`src/rtl/int_request_ctrl_pkg.sv`:
```
// Shared types and constants for the interrupt request controller:
// FSM state encoding, vector widths and the edge-type mask helper.
package int_request_ctrl_pkg;

   localparam int HW_IRQ_W  = 6;
   localparam int INT_W     = 8;
   localparam int TIMER_BIT = 7;

   typedef enum logic [1:0] {
      IDLE    = 2'd0,
      PRESENT = 2'd1,
      ACKED   = 2'd2
   } irq_state_t;

   // Bits that behave as sticky edge requests: edge-mode hardware lines plus the timer.
   function automatic logic [INT_W-1:0] edge_type_mask(input logic [HW_IRQ_W-1:0] edge_mode);
      logic [INT_W-1:0] mask;
      mask = '0;
      mask[HW_IRQ_W-1:0] = edge_mode;
      mask[TIMER_BIT] = 1'b1;
      return mask;
   endfunction

endpackage

```
`src/rtl/int_request_ctrl_if.sv`:
```
// CP0 handshake and software control bus of the interrupt request controller.
interface int_request_ctrl_if;
   import int_request_ctrl_pkg::*;

   logic [INT_W-1:0] int_o;
   logic [INT_W-1:0] pending_o;
   logic             entr_ack;
   logic             sr_exl;
   logic             clr_valid;
   logic [INT_W-1:0] clr_mask;
   logic             timer_load;
   logic [31:0]      timer_period;

   modport master (
      output int_o, pending_o,
      input  entr_ack, sr_exl, clr_valid, clr_mask, timer_load, timer_period
   );

   modport slave (
      input  int_o, pending_o,
      output entr_ack, sr_exl, clr_valid, clr_mask, timer_load, timer_period
   );

endinterface

```
`src/rtl/int_request_ctrl_irq_sync.sv`:
```
// Two-flop synchronizer for one raw interrupt line plus a delay flop for
// rising-edge detection on the synchronized value.
module irq_sync (
   input  logic clk,
   input  logic resetn,
   input  logic irq,
   output logic level,
   output logic rise
);

   logic s1, s2, s3;

   always_ff @(posedge clk or negedge resetn) begin
      if (!resetn) begin
         s1 <= 1'b0;
         s2 <= 1'b0;
         s3 <= 1'b0;
      end else begin
         s1 <= irq;
         s2 <= s1;
         s3 <= s2;
      end
   end

   assign level = s2;
   assign rise  = s2 & ~s3;

endmodule

```
`src/rtl/int_request_ctrl.sv`:
```
// Interrupt request controller: collects synchronized hardware lines and a
// periodic timer into a pending register and presents snapshots to CP0.
module int_request_ctrl
   import int_request_ctrl_pkg::*;
(
   input  logic                clk,
   input  logic                resetn,
   input  logic [HW_IRQ_W-1:0] irq_in,
   input  logic [HW_IRQ_W-1:0] edge_mode,
   int_request_ctrl_if.master  bus
);

   logic [HW_IRQ_W-1:0] sync_level;
   logic [HW_IRQ_W-1:0] sync_rise;

   for (genvar g = 0; g < HW_IRQ_W; g++) begin : g_sync
      irq_sync u_sync (
         .clk    (clk),
         .resetn (resetn),
         .irq    (irq_in[g]),
         .level  (sync_level[g]),
         .rise   (sync_rise[g])
      );
   end

   logic [31:0] period;
   logic [31:0] count;
   logic        timer_fire;

   // A load takes priority over a terminal count on the same edge.
   assign timer_fire = !bus.timer_load && (period != 32'd0) && (count == 32'd1);

   always_ff @(posedge clk or negedge resetn) begin
      if (!resetn) begin
         period <= '0;
         count  <= '0;
      end else if (bus.timer_load) begin
         period <= bus.timer_period;
         count  <= bus.timer_period;
      end else if (period != 32'd0) begin
         if (count == 32'd1) begin
            count <= period;
         end else begin
            count <= count - 32'd1;
         end
      end
   end

   irq_state_t       state, next_state;
   logic [INT_W-1:0] int_q, int_next;
   logic [INT_W-1:0] pending, pending_next;
   logic [INT_W-1:0] edge_type, sw_clr, ack_clr, set_vec, level_vec;

   assign edge_type = edge_type_mask(edge_mode);
   assign sw_clr    = bus.clr_valid ? (bus.clr_mask & edge_type) : '0;
   assign ack_clr   = (state == PRESENT && bus.entr_ack) ? (int_q & edge_type) : '0;

   // Level lines follow the synchronizer; edge bits are sticky and a set beats any clear.
   always_comb begin
      set_vec   = '0;
      level_vec = '0;
      set_vec[HW_IRQ_W-1:0]   = sync_rise & edge_mode;
      set_vec[TIMER_BIT]      = timer_fire;
      level_vec[HW_IRQ_W-1:0] = sync_level & ~edge_mode;
      pending_next = (((pending & ~(sw_clr | ack_clr)) | set_vec) & edge_type) | level_vec;
   end

   always_comb begin
      next_state = state;
      int_next   = int_q;
      case (state)
         IDLE: begin
            int_next = '0;
            if (pending != '0 && !bus.sr_exl) begin
               int_next   = pending;
               next_state = PRESENT;
            end
         end
         PRESENT: begin
            if (bus.entr_ack) begin
               int_next   = '0;
               next_state = ACKED;
            end else if ((sw_clr & int_q) != '0) begin
               int_next   = '0;
               next_state = IDLE;
            end
         end
         ACKED: begin
            int_next = '0;
            if (!bus.sr_exl) begin
               next_state = IDLE;
            end
         end
         default: begin
            int_next   = '0;
            next_state = IDLE;
         end
      endcase
   end

   always_ff @(posedge clk or negedge resetn) begin
      if (!resetn) begin
         state   <= IDLE;
         int_q   <= '0;
         pending <= '0;
      end else begin
         state   <= next_state;
         int_q   <= int_next;
         pending <= pending_next;
      end
   end

   assign bus.int_o     = int_q;
   assign bus.pending_o = pending;

endmodule

```
`src/flat_wrapper.sv`:
```
// flat-port wrapper written by rule: the top's interface ports become plain ports
module int_request_ctrl_flat import int_request_ctrl_pkg::*;
  (clk, resetn, irq_in, edge_mode, bus_int_o, bus_pending_o, bus_entr_ack, bus_sr_exl, bus_clr_valid, bus_clr_mask, bus_timer_load, bus_timer_period);
  int_request_ctrl_if bus_i ();
  input  logic clk;
  input  logic resetn;
  input  logic [HW_IRQ_W-1:0] irq_in;
  input  logic [HW_IRQ_W-1:0] edge_mode;
  output wire logic [$bits(bus_i.int_o)-1:0] bus_int_o;
  output wire logic [$bits(bus_i.pending_o)-1:0] bus_pending_o;
  input wire logic [$bits(bus_i.entr_ack)-1:0] bus_entr_ack;
  input wire logic [$bits(bus_i.sr_exl)-1:0] bus_sr_exl;
  input wire logic [$bits(bus_i.clr_valid)-1:0] bus_clr_valid;
  input wire logic [$bits(bus_i.clr_mask)-1:0] bus_clr_mask;
  input wire logic [$bits(bus_i.timer_load)-1:0] bus_timer_load;
  input wire logic [$bits(bus_i.timer_period)-1:0] bus_timer_period;
  assign bus_int_o = bus_i.int_o;
  assign bus_pending_o = bus_i.pending_o;
  assign bus_i.entr_ack = bus_entr_ack;
  assign bus_i.sr_exl = bus_sr_exl;
  assign bus_i.clr_valid = bus_clr_valid;
  assign bus_i.clr_mask = bus_clr_mask;
  assign bus_i.timer_load = bus_timer_load;
  assign bus_i.timer_period = bus_timer_period;
  int_request_ctrl u_core (.clk(clk), .resetn(resetn), .irq_in(irq_in), .edge_mode(edge_mode), .bus(bus_i));
endmodule
```
`config.mk`:
```
export PLATFORM = asap7
export DESIGN_NAME = int_request_ctrl_flat
export DESIGN_NICKNAME = d
export VERILOG_FILES = /design/src/rtl/int_request_ctrl_pkg.sv /design/src/rtl/int_request_ctrl_if.sv /design/src/rtl/int_request_ctrl_irq_sync.sv /design/src/rtl/int_request_ctrl.sv /design/src/flat_wrapper.sv
export SDC_FILE = /design/constraint.sdc
export NUM_CORES = 1
export LEC_CHECK = 0
export ABC_AREA = 1
export ABC_CLOCK_PERIOD_IN_PS = 200
export BUFFER_PORTS_ARGS = -buffer_cell BUFx2_ASAP7_75t_R
export CORE_UTILIZATION = 45
export CORNER = BC
export DETAILED_ROUTE_END_ITERATION = 6
export PLACE_DENSITY = 0.68
export SYNTH_ARGS = -nofsm -noshare
export SYNTH_HDL_FRONTEND = slang
export SYNTH_SLANG_ARGS = --single-unit
```
`constraint.sdc`:
```
# times in ps, capacitances in fF
create_clock -name clk -period 200 [get_ports clk]
set_input_delay 40 -clock clk [delete_from_list [all_inputs] [get_ports clk]]
set_output_delay 40 -clock clk [all_outputs]
set_load 10 [all_outputs]
```
* Word level (Yosys, flattened, before mapping) *
Cells that the tools add are included.

word-level totals
  latch bits = 0
  RAM bits = 0
  bits in registers = 100
  ROM bits = 0
  memories = 0
  input port bits = 58

cells by class
  reductions and logical operators = 12
  order comparisons = 0
  muxes and demuxes = 14
  add/subtract/negate cells = 1
  shift operators = 0
  div/mod/pow operators = 0
  bitwise operators = 24
  multiply operators = 0
  equal/unequal tests = 6

operator list
  cell                   number
  $mux 32                3
  $and 8x8->8            5
  $mux 8                 5
  $eq 32x1->1 const B    1
  $reduce_bool 32->1     1
  $sub 32x1->32 const B  1
  $or 8x8->8             2
  $pmux 8 s2             1
  $reduce_bool 8->1      2
  $and 6x6->6            2
  $mux 2                 4
  $not 8->8              1
  $or 8x6->8             1
  $and 1x1->1            6
  $not 1->1              6
  $not 6->6              1
  $pmux 2 s3             1
  $logic_and 1x1->1      4
  $ne 3x3->1 const B     1
  $reduce_and 3->1       1
  $eq 2x1->1 const B     1
  $eq 2x2->1 const B     1
  $logic_not 1->1        2
  $logic_not 2->1        1
  3 further kinds        3

* Longest topological paths before layout *
Gate-level depths: netlist of run 1.

  word-level depth = 9
  depth in mapped cells = 10
  depth with buffers taken out = 10

* By module *
From an unflattened synthesis of run 1, not the netlist that was laid out.

second synthesis, totals
  cell total of the unflattened synthesis = 668
  area, all modules = 91.941 um^2

by module, submodules not included
  module            times used  area each (um^2)  cells an instance  sequential area each (um^2)
  int_request_ctrl  1           83.019            620                30.326
  irq_sync          6           1.487             8                  1.137

* Least setup slack after synthesis of run 1 *
OpenSTA, ideal clock, no wires.

  path kind = reg-to-reg
  start = reg u_core.count[21]
  end = reg u_core.count[0]
  data required time = 184.9 ps
  stages on the path, launching flop included = 10
  path slack = -4.1 ps
  arrival = 188.9 ps
  library setup time = 15.1 ps
  cell sequence = DFFASRHQNx1 NAND2x2 NOR2x1 NAND2x2 NOR2x2 NAND2x2 NAND2x2 INVx3 OAI21x1 AOI21x1

between the ends
  cells in the longest elaborated chain, start to end = 4

RTL lines
  element                 RTL line                text
  from (decl)             int_request_ctrl.sv:27  logic [31:0] count;
  from (signal assigned)  int_request_ctrl.sv:39  count <= bus.timer_period;
  from (signal assigned)  int_request_ctrl.sv:42  count <= period;
  from (signal assigned)  int_request_ctrl.sv:44  count <= count - 32'd1;
  $eq 32x1->1             int_request_ctrl.sv:41  if (count == 32'd1) begin
  $mux 32                 int_request_ctrl.sv:41
  $mux 32                 int_request_ctrl.sv:40  end else if (period != 32'd0) begin
  $mux 32                 int_request_ctrl.sv:37  end else if (bus.timer_load) begin

Every way passes these cells. The select of a mux whose other input is x is not followed.
A chain may end at the register's enable or synchronous reset.

* Worst setup path after layout of run 1 *
  start = reg u_core.count[13]
  end = reg u_core.count[4]

Same word-level chain as after synthesis.

==> impl_metrics.py, run 1 <==
metrics = {
    "clocking": {
        "cts_sinks": 98,
        "htree_levels": 3,
        "cts.clk_slew.worst_paths_ps": 23,
        "clock_latency_ps": 53,
        "cts-root-buf": "BUFx4",
        "cts_tree": "done",
        "cts_buffers": 9,
        "cts_buffer_depth": 2,
    },
    "placed_design": {
        "portBuffers": 70,
        "place_area_um2": 110,
        "routabilityCongestion": 0.606,
        "dp.cells": 1008,
        "hpwl_um": 1450,
    },
    "power_and_ir_drop": {
        "power_mw": 1.91,
        "power_density_nw_per_um2": 16300,
        "p_leak_nw": 62.4,
        "vdd_drop_max_mv": 6.06,
    },
    "critical_path": {
        "crit_buf_inv": 1,
        "crit_path_start": "u_core.count[13]$_DFFE_PN0P_",
        "critical_path_required_ps": 238,
        "criticalPathCategory": "register to register",
        "reg2reg_from": "u_core.count[13]$_DFFE_PN0P_",
        "crit_slowest_cell": "DFFASRHQNx1",
        "critPathMaxStageDelay_ps": 59,
        "critical_path.endpoint_type": "register",
        "critPathMaxFanout": 5,
        "cpMostUsedCell": "NAND2x2",
        "path_cells": "NAND2x2, NOR2x2, NAND2x2, NOR2x2, NAND2x2, NAND2x2, INVx3, OAI21x1, AOI21x1",
        "worst_setup_path_start_kind": "register",
        "critical_path_arrival_ps": 243,
        "cp_top_family": "simple AND/OR/NAND/NOR gates",
    },
    "yosys": {
        "synthesis.area_um2": 91.3,
        "synth-async-reset-ratio_pct": 100,
        "ys_top_cells_by_area": "DFFASRHQNx1, NOR2x1, NAND2x1, AOI21x1, OAI21x1",
        "synth_seq_cells": 98,
        "synth_top_cell_by_area": "DFFASRHQNx1",
        "netlist.area_leader.share_pct": 40.7,
        "synth_flop_cell": "DFFASRHQNx1",
        "synth.distinct_cells": 33,
        "synth.most_common_cell": "NOR2x1",
        "syn_avg_cell_area_um2": 0.135,
        "ys_seq_area_share_pct": 40.7,
        "synth_cells": 679,
        "synth_common_cells": "NOR2x1, DFFASRHQNx1, NAND2x1",
        "yosys_warnings": 1,
    },
    "global_route": {
        "m2_usage_pct": 21.4,
        "grtUsagem4_pct": 1.94,
        "grt_max_degree": 40,
        "use_m3_pct": 18.5,
        "busiest_layer": "M2",
        "grt_pass1_vias": 6301,
        "grtUsageTotal_pct": 9.13,
        "grt_pass1_wl_um": 3070,
        "overflow": 0,
    },
    "die": {
        "core_um2": 199,
        "die_h_um": 16.2,
        "die_width_um": 16.2,
        "rows": 52,
        "die_area_um2": 264,
        "initial_utilization_pct": 45.8,
        "io_pins": 74,
    },
    "route": {
        "vias_per_cell": 6.20,
        "drc_errors": 0,
        "firstDrtPassIters": 3,
        "drt_wl_total_um": 1930,
        "postRouteAntennaNets": 0,
        "num_vias": 6664,
        "wl_per_cell_um": 1.80,
        "drt_iter0_drc": 95,
    },
    "layout": {
        "synthToLayoutAreaGrowth_pct": 28.3,
        "fin_cells": 1074,
        "final_util_pct": 58.7,
        "fin_area_um2": 117,
        "diodes": 0,
        "final_nets": 1023,
        "drive_gt1_share_pct": 34.3,
    },
    "timing": {
        "min_period_over_period_pct": 103,
        "setup_tns_ps": -65.4,
        "finalMaxSlewViolations": 0,
        "timing.final.crit_period_ps": 205,
        "layout_setup_ws_ps": -5.28,
        "finalSetupViolations": 21,
        "relSlewSlack_pct": 69.5,
        "rsz0062_at_grt": "true",
        "hold_viol": 0,
        "fin_skew_ps": 4.56,
        "worst_slew_pin_slew_ps": 97.7,
        "max_freq_mhz": 4870,
    },
    "min_path": {
        "hp-start": "bus_timer_period[13]",
        "hold_path.class": "input pin to register",
    },
    "run_status": {
        "status": "complete, but fails checks",
        "violations": "setup timing",
    },
    "run": {
        "drv_cap": 0,
    },
}
==> cells in the final DEF (no fill, tap or decap), types with 22 or more instances in the layout <==
| cell type | instances |
|---|---|
| DFFASRHQNx1 | 98 |
| TIEHIx1 | 98 |
| NOR2x1 | 92 |
| BUFx2 | 92 |
| BUFx3 | 90 |
| NAND2x1 | 89 |
| INVx1 | 80 |
| AO21x1 | 39 |
| OAI21x1 | 38 |
| AOI21x1 | 38 |
| AND2x2 | 34 |
| AND4x1 | 26 |
| NAND2x2 | 22 |
==> layer usage <==
layer	vias up	routed length, um
M5	0	51
M3	301	965
M2	3682	768
M4	49	143
M6	0	0
M1	2632	-
M7	-	0
==> per-stage QoR <==
| step | hold WS [ps] | setup slack, ps |
|---|---|---|
| after floorplan | 23.1 | -2.33 |
| after CTS | 0.258 | -6.67 |
| after global placement | 31.2 | -5.95 |
| final | 2.66 | -5.28 |
| after detailed placement | 31.3 | -8.24 |
| after global routing | 0.322 | -11.8 |
==> registers in the layout, indices dropped and copies added, names as in the netlist <==
| signal | cells |
|---|---|
| u_core.g_sync.u_sync.level | 6 |
| u_core.period | 32 |
| u_core.g_sync.u_sync.s1 | 6 |
| u_core.bus.int_o | 7 |
| u_core.state | 2 |
| u_core.g_sync.u_sync.s3 | 6 |
| u_core.count | 32 |
| u_core.bus.pending_o | 7 |
==> repair_timing <==
item                                    CTS  global route
hold endpoints to repair                 18             1
cloned                                    1             1
gates resized for setup                  13            11
setup buffers                            16            11
hold buffers                             21             1
endpoints found under the setup margin   24            32
pin swaps                                29            33
==> final timing paths <==
kind	end	slack [ps]	cells past startpoint
min in group asynchronous	u_core.g_sync[4].u_sync.s3$_DFF_PN0_	11	2
worst min register to register	u_core.g_sync[5].u_sync.level$_DFF_PN0_	28	1
max in group asynchronous	u_core.count[30]$_DFFE_PN0P_	124	3
worst min-delay path	u_core.period[13]$_DFFE_PN0P_	3	2
worst max register to register	u_core.count[4]$_DFFE_PN0P_	-5	9
worst max-delay path	u_core.count[4]$_DFFE_PN0P_	-5	9
==> power breakdown <==
group	internal, mW	total, mW	switching (mW)
logic	0.301	0.697	0.396
registers	0.674	0.751	0.0776
clock network	0.169	0.457	0.288
total	1.14	1.91	0.762
==> kinds of logic (layout without fill, tap and decap cells) <==
family / after synthesis / in the layout / synth area share (%)
simple gates: 311 / 311 / 32.6
buf+inv: 112 / 305 / 6.63
other cells: 2 / 100 / 0.0958
flops: 98 / 98 / 40.7
xor+xnor: 20 / 20 / 3.51
compound gates: 136 / 136 / 16.5
==> area by class of cell <==
type | count | area (um^2)
Inverter | 86 | 3.89
Timing Repair Buffer | 202 | 17.5
Fill cell | 1129 | 82.3
Sequential cell | 98 | 37.1
Tap cell | 104 | 3.03
Tie cell | 100 | 4.37
Clock buffer | 10 | 1.15
Clock inverter | 6 | 1.05
Timing Repair inverter | 1 | 0.0729
Multi-Input combinational cell | 467 | 48.9
(Power assumes the default switching activity.)
==> run 2, diff against run 1 <==
- CORE_ASPECT_RATIO: not set -> 1.1
==> impl_metrics.py, run 2 (same netlist as run 1, synthesis figures left out) <==
metrics = {
    "run_status": {
        "status": "complete, but fails checks",
        "violations": "setup timing",
    },
    "clocking": {
        "cts.clk_slew.worst_paths_ps": 23,
        "cts_tree": "done",
        "cts_sinks": 98,
        "cts_buffer_depth": 2,
        "htree_levels": 3,
        "clock_latency_ps": 51,
        "cts_buffers": 9,
        "cts-root-buf": "BUFx4",
    },
    "global_route": {
        "grtUsageTotal_pct": 8.96,
        "grt_max_degree": 49,
        "grt_pass1_wl_um": 3010,
        "overflow": 0,
        "grt_pass1_vias": 6184,
    },
    "timing": {
        "setup_tns_ps": -26.8,
        "worst_slew_pin_slew_ps": 134,
        "fin_skew_ps": 4.47,
        "finalSetupViolations": 17,
        "finalMaxSlewViolations": 0,
        "rsz0062_at_grt": "true",
        "relSlewSlack_pct": 58.3,
        "max_freq_mhz": 4920,
        "whs_ps": 2.97,
        "layout_setup_ws_ps": -3.23,
        "hold_viol": 0,
        "min_period_over_period_pct": 102,
        "timing.final.crit_period_ps": 203,
    },
    "route": {
        "postRouteAntennaNets": 0,
        "drc_errors": 0,
        "dr_wl_m3_um": 1000,
        "wl_per_cell_um": 1.78,
        "drt-m2-wl_um": 726,
        "firstDrtPassIters": 3,
        "drt_iter0_drc": 97,
        "drt_wl_total_um": 1920,
        "num_vias": 6600,
        "wl_m4_um": 128,
        "vias_per_cell": 6.12,
    },
    "die": {
        "core_um2": 201,
        "die_h_um": 16.9,
        "initial_utilization_pct": 45.4,
        "io_pins": 74,
        "die_width_um": 15.6,
        "die_area_um2": 264,
        "rows": 55,
    },
    "critical_path": {
        "critical_path_required_ps": 237,
        "criticalPathCategory": "register to register",
        "critical_path_arrival_ps": 240,
        "critPathMaxFanout": 3,
        "crit_slowest_cell": "DFFASRHQNx1",
        "path_cells": "NAND2x2, NOR2x2, NAND2x2, NOR2x2, BUFx3, NAND2x1, XOR2x2, OAI21x1, AOI21x1",
        "cp_top_family": "simple AND/OR/NAND/NOR gates",
        "critPathMaxStageDelay_ps": 57,
        "worst_setup_path_start_kind": "register",
        "critical_path.endpoint_type": "register",
        "crit_buf_inv": 1,
        "r2r_slack_ps": -3,
    },
    "power_and_ir_drop": {
        "vdd_drop_max_mv": 5.29,
        "power_mw": 1.86,
        "power_density_nw_per_um2": 15900,
        "p_leak_nw": 62.4,
    },
    "layout": {
        "fillers": 1118,
        "fin_cells": 1079,
        "final_nets": 1023,
        "final_util_pct": 58.2,
        "regArea_um2": 37.1,
        "final_cell_mix": "DFFASRHQNx1, TIEHIx1, BUFx3",
        "diodes": 0,
        "multi_input_area_um2": 49.1,
        "drive_gt1_share_pct": 34.6,
        "reg.largest.list": "u_core.count: 32 flops, u_core.period: 32 flops",
        "synthToLayoutAreaGrowth_pct": 28.3,
    },
    "placed_design": {
        "hpwl_um": 1460,
        "dp.cells": 1019,
        "routabilityCongestion": 0.574,
        "portBuffers": 70,
    },
    "min_path": {
        "hold_path.class": "input pin to register",
    },
    "run": {
        "drv_cap": 0,
    },
}
-- run 2: cell type report --
class | instances | area share [%]
clock inverter | 6 | 0.896
sequential | 98 | 31.7
clock buffer | 9 | 0.784
timing repair buffer | 203 | 14.9
multi-input combinational | 467 | 41.9
tap | 110 | 2.74
inverter | 86 | 3.32
tie | 100 | 3.73
-- run 2: final timing paths --
kind | to | depth (start not counted) | start
worst min register to register | u_core.g_sync[4].u_sync.level$_DFF_PN0_ | 1 | u_core.g_sync[4].u_sync.s1$_DFF_PN0_
min in group asynchronous | u_core.bus.pending_o[2]$_DFF_PN0_ | 2 | resetn
max in group asynchronous | u_core.g_sync[1].u_sync.level$_DFF_PN0_ | 3 | resetn
worst min-delay path | u_core.period[15]$_DFFE_PN0P_ | 2 | bus_timer_period[15]
worst max-delay path | u_core.count[24]$_DFFE_PN0P_ | 9 | u_core.count[11]$_DFFE_PN0P_
worst max register to register | u_core.count[24]$_DFFE_PN0P_ | 9 | u_core.count[11]$_DFFE_PN0P_
-- run 2: power breakdown --
part	leakage (nW)	internal, mW	total, mW	switching [mW]
registers	11.3	0.674	0.753	0.0790
clock network	1.18	0.135	0.413	0.279
logic	49.9	0.299	0.695	0.396
total	62.4	1.11	1.86	0.754
-- run 2: what timing repair did --
item	CTS	global route
gates resized for setup	10	12
cloned	0	1
endpoints found under the setup margin	25	27
hold buffers	18	3
pin swaps	17	27
setup buffers	13	10
endpoints found under the hold margin	12	3
-- run 2: through the flow --
stage / worst slack (ps) / area, um^2
2_1_floorplan: -2.33 / 95.7
4_1_cts: -2.13 / 115
3_5_place_dp: -6.91 / 110
6_report: -3.23 / 117
3_3_place_gp: -6.90 / 110
5_1_grt: -7.86 / 117
-- run 2: layer usage --
layer	track usage, %	part of all wire, %	up-vias
M4	1.85	6.7	52
M6	0	0	0
M2	20.4	38	3663
M7	0	0	-
M5	2.33	3.0	0
M3	19.1	52	254
M1	-	-	2631
-- run 2: worst reg2reg max path, stage delays in order (launching register included) --
cell,delay [ps]
DFFASRHQNx1,57
NAND2x2,22
NOR2x2,13
NAND2x2,14
NOR2x2,12
BUFx3,18
NAND2x1,10
XOR2x2,27
OAI21x1,8
AOI21x1,9
==> run 3, diff against run 2 <==
- SYNTH_HIERARCHICAL: not set -> 1
- SYNTH_MINIMUM_KEEP_SIZE: not set -> 0
==> impl_metrics.py, run 3 <==
metrics = {
    "timing": {
        "layout_setup_ws_ps": -5.40,
        "rsz0062_at_grt": "true",
        "finalSetupViolations": 11,
        "min_period_over_period_pct": 103,
        "finalMaxSlewViolations": 0,
        "timing.final.crit_period_ps": 205,
        "hold_viol": 0,
        "worst_slew_pin_slew_ps": 106,
        "fin_skew_ps": 4.31,
        "relSlewSlack_pct": 66.8,
        "max_freq_mhz": 4870,
    },
    "yosys": {
        "synth_cells": 668,
        "ys_top_cells_by_area": "DFFASRHQNx1, NOR2x1, NAND2x1, AO21x1, AOI21x1",
        "synthesis.area_um2": 91.9,
        "synth.distinct_cells": 38,
        "synth_flop_cell": "DFFASRHQNx1",
        "synth_common_cells": "DFFASRHQNx1, NOR2x1, NAND2x1",
        "netlist.area_leader.share_pct": 40.4,
        "synth_comb_area_leader": "simple AND/OR/NAND/NOR gates",
        "synth_adder_area_share_pct": 0,
        "synth_simple_gate_area_share_pct": 31.6,
        "syn_avg_cell_area_um2": 0.138,
        "synth.most_common_cell": "DFFASRHQNx1",
        "synth-async-reset-ratio_pct": 100,
        "synth_seq_cells": 98,
        "ys_seq_area_share_pct": 40.4,
        "yosys_warnings": 39,
        "synth_compound_gate_area_share_pct": 17.6,
        "synth_xor_area_share_pct": 4.09,
        "synth_top_cell_by_area": "DFFASRHQNx1",
    },
    "clocking": {
        "cts.clk_slew.worst_paths_ps": 22,
        "cts_sinks": 98,
        "cts_tree": "done",
        "cts_buffers": 9,
        "htree_levels": 3,
        "clock_latency_ps": 51,
        "cts-root-buf": "BUFx4",
        "cts_buffer_depth": 2,
    },
    "route": {
        "num_vias": 6607,
        "drt_wl_total_um": 1870,
        "postRouteAntennaNets": 0,
        "firstDrtPassIters": 3,
        "vias_per_cell": 6.16,
        "wl_per_cell_um": 1.75,
        "drc_errors": 0,
        "drt_iter0_drc": 79,
    },
    "layout": {
        "final_cell_mix": "DFFASRHQNx1, TIEHIx1, BUFx3",
        "fin_area_um2": 118,
        "reg.largest.list": "u_core/count: 32 flops, u_core/period: 32 flops",
        "fin_cells": 1073,
        "diodes": 0,
        "fillers": 1079,
        "final_nets": 1016,
        "synthToLayoutAreaGrowth_pct": 27.9,
        "drive_gt1_share_pct": 38.1,
    },
    "power_and_ir_drop": {
        "p_leak_nw": 62.3,
        "power_density_nw_per_um2": 16800,
        "power_mw": 1.97,
        "vdd_drop_max_mv": 4.47,
    },
    "placed_design": {
        "portBuffers": 70,
        "routabilityCongestion": 0.571,
        "hpwl_um": 1460,
        "dp.cells": 1007,
        "place_area_um2": 111,
        "dp_slack_ps": -9.10,
    },
    "run_status": {
        "status": "complete, but fails checks",
        "violations": "setup timing",
    },
    "global_route": {
        "grt_pass1_wl_um": 3000,
        "grt_pass1_vias": 6350,
        "overflow": 0,
        "grt_max_degree": 61,
        "grtUsageTotal_pct": 8.75,
    },
    "die": {
        "die_width_um": 15.6,
        "core_um2": 201,
        "die_area_um2": 266,
        "io_pins": 74,
        "die_h_um": 17.0,
        "initial_utilization_pct": 45.7,
        "rows": 55,
    },
    "min_path": {
        "min_to": "u_core/period[17]$_DFFE_PN0P_",
        "hold_path.class": "input pin to register",
        "hold-path-cell-count": 2,
        "hp-start": "bus_timer_period[17]",
    },
    "critical_path": {
        "worst_setup_path_start_kind": "register",
        "critical_path_required_ps": 237,
        "rr_worst_depth": 8,
        "r2r_end": "u_core/count[25]$_DFFE_PN0P_",
        "criticalPathCategory": "register to register",
        "critPathMaxFanout": 5,
        "r2r_slack_ps": -5,
        "reg2reg_from": "u_core/count[0]$_DFFE_PN0P_",
        "critical_path_arrival_ps": 242,
        "critical_path.endpoint_type": "register",
    },
    "run": {
        "drv_cap": 0,
    },
}
-- run 3: cell types whose count changed in the layout (fill, tap and decap cells not counted), sizes merged, moves of 7 or more --
cell	delta
AND4	-16
AND3	+8
AO21	+19
OA21	+7
NAND2	-13
OAI21	-12
-- run 3: cell families after synthesis --
family,Yosys count
AO/OA/AOI/OAI,149
XOR/XNOR,23
buffers and inverters,102
flip-flops,98
other,8
AND/OR/NAND/NOR,288
-- run 3: final cells by class --
| class | instances | area [um^2] | share of cell area (%) |
|---|---|---|---|
| repair buffers | 205 | 17.2 | 14.7 |
| inverters | 83 | 3.89 | 3.31 |
| tie cells | 100 | 4.37 | 3.72 |
| flip-flops and latches | 98 | 37.1 | 31.6 |
| clock inverters | 4 | 0.569 | 0.483 |
| multi-input cells | 461 | 49.6 | 42.2 |
| clock buffers | 12 | 1.56 | 1.33 |
| well taps | 110 | 3.21 | 2.73 |
-- run 3: how the worst max path moves through the flow --
stage	start	endpoint	slack [ps]	cells after the start
2_1_floorplan	u_core/count[4]$_DFFE_PN0P_	u_core/count[25]$_DFFE_PN0P_	-2	8
3_3_place_gp	u_core/count[0]$_DFFE_PN0P_	u_core/count[25]$_DFFE_PN0P_	-8	8
3_5_place_dp	u_core/count[0]$_DFFE_PN0P_	u_core/count[25]$_DFFE_PN0P_	-9	8
4_1_cts	u_core/count[0]$_DFFE_PN0P_	u_core/count[25]$_DFFE_PN0P_	-5	8
5_1_grt	u_core/count[4]$_DFFE_PN0P_	u_core/count[25]$_DFFE_PN0P_	-11	8
6_report	u_core/count[0]$_DFFE_PN0P_	u_core/count[25]$_DFFE_PN0P_	-5	8
-- run 3: stage by stage --
stage | TNS [ps] | util, % | hold slack [ps]
6_report | -17.4 | 58.4 | 3.52
3_5_place_dp | -34.7 | 55.1 | 31.2
3_3_place_gp | -17.4 | 55.1 | 31.1
2_1_floorplan | -2.11 | - | 23.1
4_1_cts | -11.5 | 57.5 | 0.0681
5_1_grt | -139 | 58.4 | 0.425
-- run 3: report_power, final --
group,total (mW),internal (mW),switching (mW),leakage (nW)
clock,0.473,0.212,0.261,1.57
sequential,0.762,0.684,0.0775,11.4
combinational,0.740,0.323,0.417,49.3
-- run 3: timing repair --
action,4_1_cts,5_1_grt
gates resized for setup,5,7
endpoints found under the hold margin,10,12
pin swaps,16,23
gates cloned,1,1
setup buffers,12,11
hold buffers,16,9
setup endpoints to repair,17,32
-- run 3: worst max-delay path, stage by stage (launching register included) --
cell and delay [ps]:
DFFASRHQNx1 57, NAND2x2 20, NOR2x2 18, NAND2x2 18
NOR2x1 14, NAND2x1 13, XNOR2x2 26, AO21x1 15
AOI21x1 9
-- run 3: per-layer routing --
metal	share of wire (%)	GRT usage (%)	wire length, um
M2	37	18.9	695
M3	54	19.4	1010
M4	6.8	2.00	127
M5	2.3	2.07	44
M6	0	0	0
M7	0	0	0
